**config.mk**
```make
export PLATFORM = asap7
export DESIGN_NAME = bip_ctrl
export DESIGN_NICKNAME = d
export VERILOG_FILES = /design/src/rtl/bip_pkg.sv /design/src/rtl/bip_decoder.sv /design/src/rtl/bip_ctrl.sv
export SDC_FILE = /design/constraint.sdc
export NUM_CORES = 1
export LEC_CHECK = 0
export BUFFER_PORTS_ARGS = -buffer_cell BUFx2_ASAP7_75t_R
export CORE_MARGIN = 3
export CORE_UTILIZATION = 46
export CORNER = BC
export DETAILED_ROUTE_END_ITERATION = 6
export MAX_ROUTING_LAYER = M5
export PLACE_DENSITY = 0.85
export SYNTH_ARGS = -nofsm -noshare
export SYNTH_HDL_FRONTEND = slang
export SYNTH_SLANG_ARGS = --single-unit
```
**constraint.sdc**
```tcl
# times in ps, capacitances in fF
create_clock -name clk_i -period 170 [get_ports clk_i]
set_clock_uncertainty 20 [all_clocks]
set_input_delay 25.5 -clock clk_i [delete_from_list [all_inputs] [get_ports clk_i]]
set_output_delay 25.5 -clock clk_i [all_outputs]
set_load 3 [all_outputs]
```
**src/rtl/bip_pkg.sv**
```systemverilog
// Shared types and widths for the BIP-I control unit.
package bip_pkg;

    localparam int unsigned BIP_DATA_W = 16;
    localparam int unsigned BIP_ADDR_W = 11;
    localparam int unsigned BIP_OPC_W  = 5;

    typedef enum logic [BIP_OPC_W-1:0] {
        OP_HLT  = 5'b00000,
        OP_STO  = 5'b00001,
        OP_LD   = 5'b00010,
        OP_LDI  = 5'b00011,
        OP_ADD  = 5'b00100,
        OP_ADDI = 5'b00101,
        OP_SUB  = 5'b00110,
        OP_SUBI = 5'b00111
    } opcode_e;

    typedef enum logic [2:0] {
        ST_FETCH,
        ST_DECODE,
        ST_EXEC,
        ST_MEM,
        ST_HALT
    } state_e;

    typedef enum logic [1:0] {
        ALU_PASS = 2'b00,
        ALU_ADD  = 2'b01,
        ALU_SUB  = 2'b10
    } alu_op_e;

    typedef struct packed {
        logic    imem_rd;
        logic    dmem_rd;
        logic    dmem_wr;
        logic    src_sel;
        alu_op_e alu_op;
        logic    wracc;
        logic    halted;
        logic    illegal;
    } strobe_t;

    // ALU operation implied by an accumulator-writing opcode.
    function automatic alu_op_e op_alu(input logic [BIP_OPC_W-1:0] opc);
        case (opc)
            OP_ADD, OP_ADDI: op_alu = ALU_ADD;
            OP_SUB, OP_SUBI: op_alu = ALU_SUB;
            default:         op_alu = ALU_PASS;
        endcase
    endfunction

endpackage

```
**src/rtl/bip_decoder.sv**
```systemverilog
// Combinational strobe decode from FSM state and the IR opcode.
module bip_decoder
    import bip_pkg::*;
(
    input  state_e                 state_i,
    input  logic [BIP_OPC_W-1:0]   opc_i,
    output strobe_t                strb_c_o
);

    always_comb begin
        strb_c_o = '0;
        case (state_i)
            ST_FETCH: strb_c_o.imem_rd = 1'b1;
            ST_EXEC: begin
                case (opc_i)
                    OP_LDI, OP_ADDI, OP_SUBI: begin
                        strb_c_o.src_sel = 1'b1;
                        strb_c_o.alu_op  = op_alu(opc_i);
                        strb_c_o.wracc   = 1'b1;
                    end
                    OP_STO:              strb_c_o.dmem_wr = 1'b1;
                    OP_LD, OP_ADD, OP_SUB: strb_c_o.dmem_rd = 1'b1;
                    OP_HLT:              ;
                    default:             strb_c_o.illegal = 1'b1;
                endcase
            end
            // Memory operand arrives this cycle; ALU B comes from dmem.
            ST_MEM: begin
                strb_c_o.alu_op = op_alu(opc_i);
                strb_c_o.wracc  = 1'b1;
            end
            ST_HALT:  strb_c_o.halted = 1'b1;
            default:  ;
        endcase
    end

endmodule

```
**src/rtl/bip_ctrl.sv**
```systemverilog
// BIP-I multi-cycle control unit: PC, IR and sequencing FSM.
module bip_ctrl
    import bip_pkg::*;
#(
    parameter int unsigned DATA_W = BIP_DATA_W,
    parameter int unsigned ADDR_W = BIP_ADDR_W,
    parameter int unsigned OPC_W  = BIP_OPC_W,
    parameter int unsigned RST_PC = 0
) (
    input  logic              clk_i,
    input  logic              rst_ni,
    output logic [ADDR_W-1:0] imem_addr_o,
    output logic              imem_rd_o,
    input  logic [DATA_W-1:0] instr_i,
    output logic [ADDR_W-1:0] dmem_addr_o,
    output logic              dmem_rd_o,
    output logic              dmem_wr_o,
    output logic [DATA_W-1:0] imm_o,
    output logic              src_sel_o,
    output logic [1:0]        alu_op_o,
    output logic              wracc_o,
    output logic              halted_o,
    output logic              illegal_o
);

    localparam logic [ADDR_W-1:0] RST_PC_V = ADDR_W'(RST_PC);

    state_e             state_q, state_d;
    logic [ADDR_W-1:0]  pc_q, pc_d;
    logic [DATA_W-1:0]  ir_q, ir_d;
    logic [OPC_W-1:0]   opc;
    strobe_t            strb;

    assign opc = ir_q[DATA_W-1 -: OPC_W];

    always_ff @(posedge clk_i or negedge rst_ni) begin
        if (!rst_ni) begin
            state_q <= ST_FETCH;
            pc_q    <= RST_PC_V;
            ir_q    <= '0;
        end else begin
            state_q <= state_d;
            pc_q    <= pc_d;
            ir_q    <= ir_d;
        end
    end

    // Next-state sequencing; the PC wraps naturally at 2^ADDR_W.
    always_comb begin
        state_d = state_q;
        pc_d    = pc_q;
        ir_d    = ir_q;
        case (state_q)
            ST_FETCH:  state_d = ST_DECODE;
            ST_DECODE: begin
                ir_d    = instr_i;
                pc_d    = pc_q + ADDR_W'(1);
                state_d = ST_EXEC;
            end
            ST_EXEC: begin
                case (opc)
                    OP_HLT:                state_d = ST_HALT;
                    OP_LD, OP_ADD, OP_SUB: state_d = ST_MEM;
                    default:               state_d = ST_FETCH;
                endcase
            end
            ST_MEM:    state_d = ST_FETCH;
            ST_HALT:   state_d = ST_HALT;
            default:   state_d = ST_FETCH;
        endcase
    end

    bip_decoder u_dec (
        .state_i  (state_q),
        .opc_i    (opc),
        .strb_c_o (strb)
    );

    assign imem_addr_o = pc_q;
    assign dmem_addr_o = ir_q[ADDR_W-1:0];
    assign imm_o       = {{(DATA_W-ADDR_W){ir_q[ADDR_W-1]}}, ir_q[ADDR_W-1:0]};
    assign imem_rd_o   = strb.imem_rd;
    assign dmem_rd_o   = strb.dmem_rd;
    assign dmem_wr_o   = strb.dmem_wr;
    assign src_sel_o   = strb.src_sel;
    assign alu_op_o    = strb.alu_op;
    assign wracc_o     = strb.wracc;
    assign halted_o    = strb.halted;
    assign illegal_o   = strb.illegal;

endmodule
```
==> results of run 1 <==
per-stage QoR:
step / hold WS, ps / cells / worst slack, ps
2_1_floorplan: -11.4 / 199 / -21.6
3_3_place_gp: 20.3 / 301 / -15.3
3_5_place_dp: 20.4 / 301 / -17.1
4_1_cts: 0.465 / 341 / -52.2
5_1_grt: -0.0437 / 347 / -57.2
6_report: 1.34 / 347 / -52.0
routing by layer:
metal | share of wire, % | routed length [µm] | global-route usage (%)
M7 | 0 | 0 | -
M2 | 31 | 186 | 7.43
M6 | 0 | 0 | -
M4 | 15 | 87 | 3.10
M5 | 6.4 | 38 | 1.64
M3 | 48 | 286 | 8.32
what timing repair did:
item,CTS,global route
setup buffers,8,5
gates cloned,1,1
endpoints found under the setup margin,20,46
pin swaps,11,5
gates resized for setup,22,13
endpoints found under the hold margin,46,1
hold buffers,23,1
worst min path at each step:
stage                 from  slack, ps              to
2_1_floorplan       rst_ni        -11  imem_addr_o[0]
3_3_place_gp   instr_i[14]         20        ir_q[14]
3_5_place_dp   instr_i[15]         20        ir_q[15]
4_1_cts         instr_i[8]        0.5         ir_q[8]
5_1_grt         instr_i[3]      -0.04         ir_q[3]
6_report        instr_i[3]          1         ir_q[3]
registers in the layout, indices dropped and copies added (netlist names):
name	cells
imem_addr_o	11
state_q	3
ir_q	16
report_power, final:
| group | total, W | internal (W) | switching, W |
|---|---|---|---|
| logic | 0.00117 | 0.000604 | 0.000562 |
| clock network | 0.000205 | 0.000113 | 0.0000923 |
| registers | 0.000467 | 0.000405 | 0.0000623 |
cells in the mapped netlist:
library cell / number / area [µm²]
AND2x2: 15 / 1.31
AND3x1: 8 / 0.700
AO21x1: 18 / 1.57
AOI211x1: 1 / 0.175
BUFx2: 31 / 2.26
BUFx3: 1 / 0.0875
DFFASRHQNx1: 30 / 11.4
INVx1: 26 / 1.14
NAND2x1: 4 / 0.350
NOR2x1: 6 / 0.525
OA21x2: 3 / 0.306
OAI21x1: 2 / 0.233
OR2x2: 6 / 0.525
OR3x1: 5 / 0.437
OR4x1: 3 / 0.306
OR5x1: 2 / 0.233
TIEHIx1: 1 / 0.0437
XNOR2x1: 6 / 1.05
XNOR2x2: 2 / 0.321
worst max-delay path: stages, from the launching register on:
cell         delay (ps)
DFFASRHQNx1          50
NAND2x1              11
OR5x1                38
BUFx3                16
NOR2x1                7
BUFx3                16
area by class of cell:
| type | count | area share, % |
|---|---|---|
| Sequential cell | 30 | 32.7 |
| Timing Repair Buffer | 122 | 29.4 |
| Multi-Input combinational cell | 81 | 24.0 |
| Tap cell | 50 | 4.20 |
| Tie cell | 30 | 3.78 |
| Inverter | 26 | 3.48 |
| Clock buffer | 8 | 2.43 |
cell families after synthesis:
kind of cell / share of synthesized area [%]
other: 0.191
AOI/OAI and AO/OA: 9.97
and+or+nand+nor: 19.1
DFF: 49.6
xor gates and xnor gates: 5.97
buffers and inverters: 15.2
==> run_results.csv, run 1 <==
group,metric,value,unit
global_route,grt_first_pass_wirelength,890,µm
sta,fin_crit_sh,131,%
global_route,grt_usage,5.44,%
synthesis,yosys_warnings,1,
synthesis,synth_area,22.9,µm²
sta,fmax,4.51,GHz
sta,slew_headroom,68.4,%
floorplanning,die_area,171,µm²
synthesis,synthCells,170,
cells_and_area,multi_input_area,8.33,µm²
cells_and_area,antennaDiodeCount,0,
power_and_ir_drop,ir_drop,10.5,mV
sta,setup_viol,34,
status,violations,"negative setup slack",
setup_path,critPathLaunchType,"register",
clocking,cts_tree,"built",
clocking,htree_num_levels,2,
setup_path,cp-endpoint,"dmem_wr_o",
cells_and_area,fillers,243,
routing,first_iter_violations,50,
setup_path,arrival,176,ps
clocking,cts_buffers,5,
floorplanning,pin_count,65,
synthesis,seq_area_frac_synth,49.6,%
global_route,grt_max_degree,31,
cells_and_area,num-nets-final,314,
cells_and_area,syn2layout_area_growth,51.4,%
routing,antenna_left,0,
sta,hold_viol,0,
place,portBuffers,64,
clocking,clock_sinks,30,
routing,vias,1794,
place,place_area,30.0,µm²
sta,setup_ws,-52.0,ps
sta,final_max_slew_viol_count,0,
sta,rsz0062_at_grt,"yes",
routing,post_drt_via_cell_ratio,5.17,
setup_path,cp.required,125,ps
setup_path,r2r_end,"imem_addr_o[9]",
setup_path,crit_path_start,"ir_q[14]",
floorplanning,row_count,25,
setup_path,reg2reg_from,"state_q[1]",
cells_and_area,utilization,73.3,%
setup_path,critPathMaxFanout,3,
status,status,"finished, violations left",
synthesis,synthDistinctLibCells,19,
setup_path,worstSetupPathType,"reg -> out",
setup_path,ff2ff_setup_slack,-24,ps
clocking,cts_root_buf,"BUFx2",
worst_hold_path,min_path_cells,4,
cells_and_area,regArea,11.4,µm²
synthesis,syn_area_per_cell,0.135,µm²
cells_and_area,stdcell_area,34.7,µm²
cells_and_area,layout_common_cells,"81 x BUFx2, 35 x BUFx3, 30 x DFFASRHQNx1, 30 x TIEHIx1, 22 x INVx1",
clocking,clock_latency,37,ps
place,hpwl,460,µm
floorplanning,core,47.4,µm²
floorplanning,die_h,13.1,µm
flow_run,maxCapViolations,0,
cells_and_area,mostFrequentLayoutCell,"BUFx2",
clocking,clkTransAtPathRegs,22,ps
setup_path,r2r_cells,6,
routing,drcViolationCount,0,
floorplanning,start_util,48.4,%
place,gp_congestion,0.564,
sta,min_period,222,ps
synthesis,ys_ff_latch,30,
power_and_ir_drop,p_per_area,52900,mW/mm²
setup_path,end_kind,"output port",
routing,wire_per_inst,1.72,µm
routing,first_pass_iters,2,
sta,worst_slew_pin_slew,101,ps
worst_hold_path,timing.hold.worst.class,"in -> reg",
routing,routed_wl,598,µm
clocking,clockBufferDepth,2,
power_and_ir_drop,power.total,0.00184,W
global_route,overflow,0,
sta,totalNegativeSetupSlack,-683,ps
global_route,grt_pass1_vias,1698,
power_and_ir_drop,leakage,19.3,nW
cells_and_area,drive_gt1_share,55.2,%
floorplanning,die_w,13.1,µm
(Power assumes the default switching activity.)
==> inputs of run 2 (changes only) <==
--- a/config.mk
+++ b/config.mk
@@ -10,6 +10,7 @@
 export CORE_UTILIZATION = 46
 export CORNER = BC
 export DETAILED_ROUTE_END_ITERATION = 6
+export HOLD_SLACK_MARGIN = 12.0
 export MAX_ROUTING_LAYER = M5
 export PLACE_DENSITY = 0.85
 export SYNTH_ARGS = -nofsm -noshare
==> run 2 against run 1 <==
The flow still finishes with violations (negative setup slack). Die area is the same. Largest power group unchanged. Core utilization rose by 2.6 points. Critical endpoint unchanged. Clock power hardly changed. Global-route usage grew 0.28 points. Critical path depth unchanged. First-iteration DRC count is 18% higher. Non-clock buffer count grew 16.
==> run_results.csv, run 2 (synthesized netlist as in run 1, its figures left out) <==
group,metric,value,unit
status,status,"finished, violations left",
status,violations,"negative setup slack",
place,portBuffers,64,
sta,hold_viol,0,
clocking,clockBufferDepth,2,
sta,min_period,221,ps
sta,totalNegativeSetupSlack,-681,ps
power_and_ir_drop,leakage,20.0,nW
clocking,cts_buffers,5,
global_route,grt_pass1_vias,1788,
routing,m4WireLength,90,µm
cells_and_area,largest_register_ffs,16,
sta,worst_slew_pin_slew,100,ps
place,dp_cells,301,
floorplanning,die_w,13.1,µm
sta,setup_viol,34,
setup_path,cp-endpoint,"dmem_wr_o",
sta,final_max_slew_viol_count,0,
power_and_ir_drop,combPwrFrac,63.6,%
power_and_ir_drop,power.total,0.00185,W
routing,first_pass_iters,4,
clocking,htree_num_levels,2,
clocking,clkTransAtPathRegs,21,ps
worst_hold_path,timing.hold.worst.class,"in -> reg",
global_route,grt_max_degree,31,
power_and_ir_drop,ir_drop,10.5,mV
floorplanning,die_h,13.1,µm
cells_and_area,fillers,244,
floorplanning,core,47.4,µm²
global_route,grt_first_pass_wirelength,937,µm
sta,setup_ws,-51.3,ps
setup_path,r2r_end,"imem_addr_o[9]",
cells_and_area,mostFrequentLayoutCell,"BUFx2",
sta,fmax,4.52,GHz
setup_path,worstSetupPathType,"reg -> out",
sta,fin_crit_sh,130,%
setup_path,crit_path_start,"ir_q[14]",
routing,wl_m3,307,µm
place,hpwl,460,µm
floorplanning,die_area,171,µm²
setup_path,critPathMaxFanout,3,
clocking,cts_tree,"built",
sta,slew_headroom,68.7,%
floorplanning,pin_count,65,
setup_path,arrival,176,ps
routing,antenna_left,0,
routing,wire_per_inst,1.73,µm
clocking,clock_sinks,30,
power_and_ir_drop,clkPwrFrac,11.1,%
sta,rsz0062_at_grt,"yes",
clocking,cts_root_buf,"BUFx2",
setup_path,critPathLaunchType,"register",
power_and_ir_drop,power.internal,0.00112,W
floorplanning,row_count,25,
power_and_ir_drop,switching_share,39.1,%
worst_hold_path,min_path_cells,5,
sta,whs,13.4,ps
cells_and_area,layout_common_cells,"97 x BUFx2, 34 x BUFx3, 30 x DFFASRHQNx1, 30 x TIEHIx1, 21 x INVx1",
setup_path,cp.required,125,ps
cells_and_area,top_register,"ir_q",
routing,first_iter_violations,59,
power_and_ir_drop,p_sw,0.000722,W
routing,wl_m2,194,µm
setup_path,end_kind,"output port",
cells_and_area,antennaDiodeCount,0,
routing,vias,1880,
global_route,overflow,0,
power_and_ir_drop,p_per_area,51400,mW/mm²
cells_and_area,num-nets-final,330,
cells_and_area,syn2layout_area_growth,56.7,%
setup_path,reg2reg_from,"state_q[1]",
setup_path,r2r_cells,6,
flow_run,maxCapViolations,0,
routing,drcViolationCount,0,
cells_and_area,drive_gt1_share,57.8,%
global_route,grt_usage,5.72,%
setup_path,ff2ff_setup_slack,-24,ps
cells_and_area,instances_no_fill,363,
clocking,clock_latency,37,ps
floorplanning,start_util,48.4,%
routing,routed_wl,627,µm
place,gp_congestion,0.564,
power_and_ir_drop,sequentialPowerShare,25.3,%
routing,post_drt_via_cell_ratio,5.18,
[run 2: cell count changes in the layout (fill, tap and decap cells not counted), sizes merged]
cell / delta
BUF: +16
[run 2: final cells by class]
type | count | area [µm²] | area share, %
well taps | 50 | 1.46 | 4.06
clock buffers | 8 | 0.846 | 2.35
multi-input cells | 81 | 8.33 | 23.2
repair buffers | 138 | 11.4 | 31.8
inverters | 26 | 1.22 | 3.41
tie cells | 30 | 1.31 | 3.65
flip-flops and latches | 30 | 11.4 | 31.6
[run 2: how the worst min path moves through the flow]
stage | from | endpoint | slack (ps)
3_3_place_gp | instr_i[14] | ir_q[14] | 20
2_1_floorplan | rst_ni | imem_addr_o[0] | -11
4_1_cts | instr_i[8] | ir_q[8] | 12
6_report | instr_i[8] | ir_q[8] | 13
3_5_place_dp | instr_i[15] | ir_q[15] | 20
5_1_grt | instr_i[5] | ir_q[5] | 12
[run 2: metrics by stage]
step / cell area [µm²] / util (%) / worst slack [ps]
final: 36.0 / 75.9 / -51.3
after floorplan: 24.5 / - / -21.6
after global placement: 30.0 / 63.4 / -15.3
after global routing: 36.0 / 75.9 / -57.1
after detailed placement: 30.0 / 63.4 / -17.1
after CTS: 35.2 / 74.3 / -52.2
[run 2: critical path: stages (launching register included)]
cell	delay, ps
DFFASRHQNx1	49
NAND2x1	11
OR5x1	38
BUFx3	16
NOR2x1	7
BUFx3	16
[run 2: metal layers]
metal / track usage, % / up-vias / share of wire, %
M1: - / 747 / -
M2: 7.76 / 964 / 31
M3: 9.07 / 129 / 49
M4: 3.05 / 40 / 14
M5: 1.57 / 0 / 5.4
M6: - / 0 / 0
M7: - / - / 0
[run 2: power groups by stage]
stage / sequential, W / combinational (W) / clock, W
2_1_floorplan: 0.000491 / 0.000752 / 0
3_3_place_gp: 0.000481 / 0.000995 / 0
3_5_place_dp: 0.000483 / 0.00100 / 0
4_1_cts: 0.000467 / 0.00114 / 0.000207
5_1_grt: 0.000474 / 0.00123 / 0.000214
6_report: 0.000467 / 0.00118 / 0.000204
[run 2: what timing repair did]
item | CTS | global route
hold buffers | 40 | 0
pin swaps | 11 | 5
gates resized for setup | 22 | 14
endpoints found under the setup margin | 20 | 46
hold endpoints to repair | 46 | 0
gates cloned | 1 | 1
setup buffers | 8 | 5
==> inputs of run 3 (changes only) <==
--- a/config.mk
+++ b/config.mk
@@ -5,14 +5,14 @@
 export SDC_FILE = /design/constraint.sdc
 export NUM_CORES = 1
 export LEC_CHECK = 0
-export BUFFER_PORTS_ARGS = -buffer_cell BUFx2_ASAP7_75t_R
 export CORE_MARGIN = 3
-export CORE_UTILIZATION = 46
+export CORE_UTILIZATION = 56
 export CORNER = BC
 export DETAILED_ROUTE_END_ITERATION = 6
+export DONT_BUFFER_PORTS = 1
 export HOLD_SLACK_MARGIN = 12.0
 export MAX_ROUTING_LAYER = M5
-export PLACE_DENSITY = 0.85
+export PLACE_DENSITY = 0.84
 export SYNTH_ARGS = -nofsm -noshare
 export SYNTH_HDL_FRONTEND = slang
 export SYNTH_SLANG_ARGS = --single-unit
==> run 3 against run 2 <==
The flow still finishes with violations (negative setup slack). Worst setup slack got worse by 0.13 ps. Count of clock-buffer cells in the layout unchanged. Core utilization increased by 10 points. Sequential share of layout area increased by 3.2 points. Die area decreased by 9.9%. Worst hold slack got worse by 1.1 ps. Critical path type unchanged. Flip-flop and latch count unchanged. Fmax about the same. Total power decreased by 8.4%.
==> run_results.csv, run 3 (synthesized netlist as in run 1, its figures left out) <==
group,metric,value,unit
sta,hold_viol,0,
flow_run,maxCapViolations,0,
routing,drcViolationCount,0,
worst_hold_path,min_path_cells,5,
power_and_ir_drop,p_per_area,51900,mW/mm²
floorplanning,die_h,12.4,µm
clocking,clkTransAtPathRegs,23,ps
power_and_ir_drop,p_sw,0.000703,W
status,status,"finished, violations left",
place,gp_congestion,0.598,
sta,setup_ws,-51.5,ps
sta,min_period,221,ps
cells_and_area,top_register,"ir_q",
worst_hold_path,timing.hold.worst.class,"in -> reg",
floorplanning,pin_count,65,
routing,post_drt_via_cell_ratio,5.95,
setup_path,crit_path_start,"state_q[1]",
cells_and_area,mostFrequentLayoutCell,"BUFx2",
sta,final_max_slew_viol_count,0,
sta,slew_headroom,69.5,%
routing,wire_per_inst,2.13,µm
setup_path,worstSetupPathType,"reg -> out",
routing,first_pass_iters,4,
setup_path,cp.required,125,ps
global_route,grt_first_pass_wirelength,936,µm
setup_path,r2r_cells,4,
clocking,cts_tree,"built",
setup_path,critPathLaunchType,"register",
setup_path,critPathMaxFanout,5,
floorplanning,start_util,60.6,%
global_route,grt_usage,6.48,%
power_and_ir_drop,clkPwrFrac,12.2,%
floorplanning,die_w,12.4,µm
power_and_ir_drop,combPwrFrac,59.8,%
sta,fin_crit_sh,130,%
setup_path,reg2reg_from,"imem_addr_o[1]",
clocking,clock_sinks,30,
global_route,overflow,0,
global_route,grt_pass1_vias,1704,
setup_path,r2r_end,"imem_addr_o[9]",
power_and_ir_drop,sequentialPowerShare,27.9,%
routing,vias,1861,
global_route,grt_max_degree,31,
floorplanning,core,37.8,µm²
setup_path,ff2ff_setup_slack,-22,ps
clocking,cts_root_buf,"BUFx2",
sta,setup_viol,35,
cells_and_area,num-nets-final,286,
routing,first_iter_violations,30,
setup_path,end_kind,"output port",
cells_and_area,drive_gt1_share,51.7,%
power_and_ir_drop,power.internal,0.000988,W
setup_path,arrival,176,ps
sta,rsz0062_at_grt,"yes",
floorplanning,die_area,154,µm²
cells_and_area,antennaDiodeCount,0,
sta,worst_slew_pin_slew,97.7,ps
floorplanning,row_count,22,
place,hpwl,418,µm
cells_and_area,syn2layout_area_growth,42.1,%
setup_path,cp-endpoint,"wracc_o",
clocking,cts_buffers,5,
clocking,htree_num_levels,2,
place,portBuffers,0,
cells_and_area,layout_common_cells,"63 x BUFx2, 30 x DFFASRHQNx1, 30 x TIEHIx1",
routing,antenna_left,0,
clocking,clock_latency,37,ps
sta,whs,12.3,ps
sta,fmax,4.52,GHz
cells_and_area,utilization,86.2,%
power_and_ir_drop,leakage,17.6,nW
routing,routed_wl,668,µm
clocking,clockBufferDepth,2,
power_and_ir_drop,switching_share,41.6,%
cells_and_area,largest_register_ffs,16,
status,violations,"negative setup slack",
power_and_ir_drop,ir_drop,17.7,mV
==> run 3: cell count changes in the layout (fill, tap and decap cells not counted), sizes merged <==
| cell | change |
|---|---|
| BUF | -44 |
==> run 3: final cells by class <==
type                    instances  area (µm²)
clock buffers                   8       0.846
fillers                       145        5.23
inverters                      26        1.15
multi-input cells              81        8.76
flip-flops and latches         30        11.4
well taps                      44        1.28
tie cells                      30        1.31
repair buffers                 94        7.89
==> run 3: per-layer routing <==
layer	routed length (µm)	vias to the layer above	global-route usage [%]	share of wire, %
M3	327	153	10.9	49
M2	189	990	8.01	28
M4	98	58	3.11	15
M5	53	0	2.21	7.9
M6	0	0	-	0
M7	0	-	-	0
M1	-	660	-	-
==> run 3: per-stage QoR <==
| stage | setup slack, ps | std cells | cell area, µm² | setup TNS [ps] | power [W] |
|---|---|---|---|---|---|
| 3_5_place_dp | -21.8 | 230 | 25.1 | -176 | 0.00128 |
| 2_1_floorplan | -21.6 | 199 | 24.5 | -214 | 0.00124 |
| 4_1_cts | -48.1 | 306 | 31.6 | -505 | 0.00160 |
| 3_3_place_gp | -18.7 | 230 | 25.1 | -153 | 0.00126 |
| 6_report | -51.5 | 313 | 32.6 | -714 | 0.00169 |
| 5_1_grt | -54.5 | 313 | 32.6 | -788 | 0.00174 |
==> run 3: worst min-delay path by stage <==
stage	startpoint	to	slack, ps
after floorplan	rst_ni	imem_addr_o[0]	-11
after global placement	rst_ni	imem_addr_o[7]	-10
after detailed placement	rst_ni	imem_addr_o[7]	-10
after CTS	instr_i[7]	ir_q[7]	13
after global routing	instr_i[6]	ir_q[6]	13
final	instr_i[6]	ir_q[6]	12
==> run 3: worst max-delay path: stages, from the launching register on <==
cell and delay (ps):
DFFASRHQNx1 46, BUFx3 19, OR5x1 39, NOR2x1 14, OR2x2 20
==> run 3: repair_timing <==
item	CTS	global route
setup buffers	10	7
pin swaps	15	11
hold buffers	57	0
endpoints found under the setup margin	23	46
hold endpoints to repair	46	0
gates cloned	1	0
resized for setup	14	10
==> run 3: power by group through the flow <==
stage	sequential (W)	clock (W)	combinational, W
5_1_grt	0.000477	0.000213	0.00105
6_report	0.000472	0.000207	0.00101
4_1_cts	0.000469	0.000203	0.000929
3_3_place_gp	0.000483	0	0.000781
2_1_floorplan	0.000491	0	0.000752
3_5_place_dp	0.000485	0	0.000793
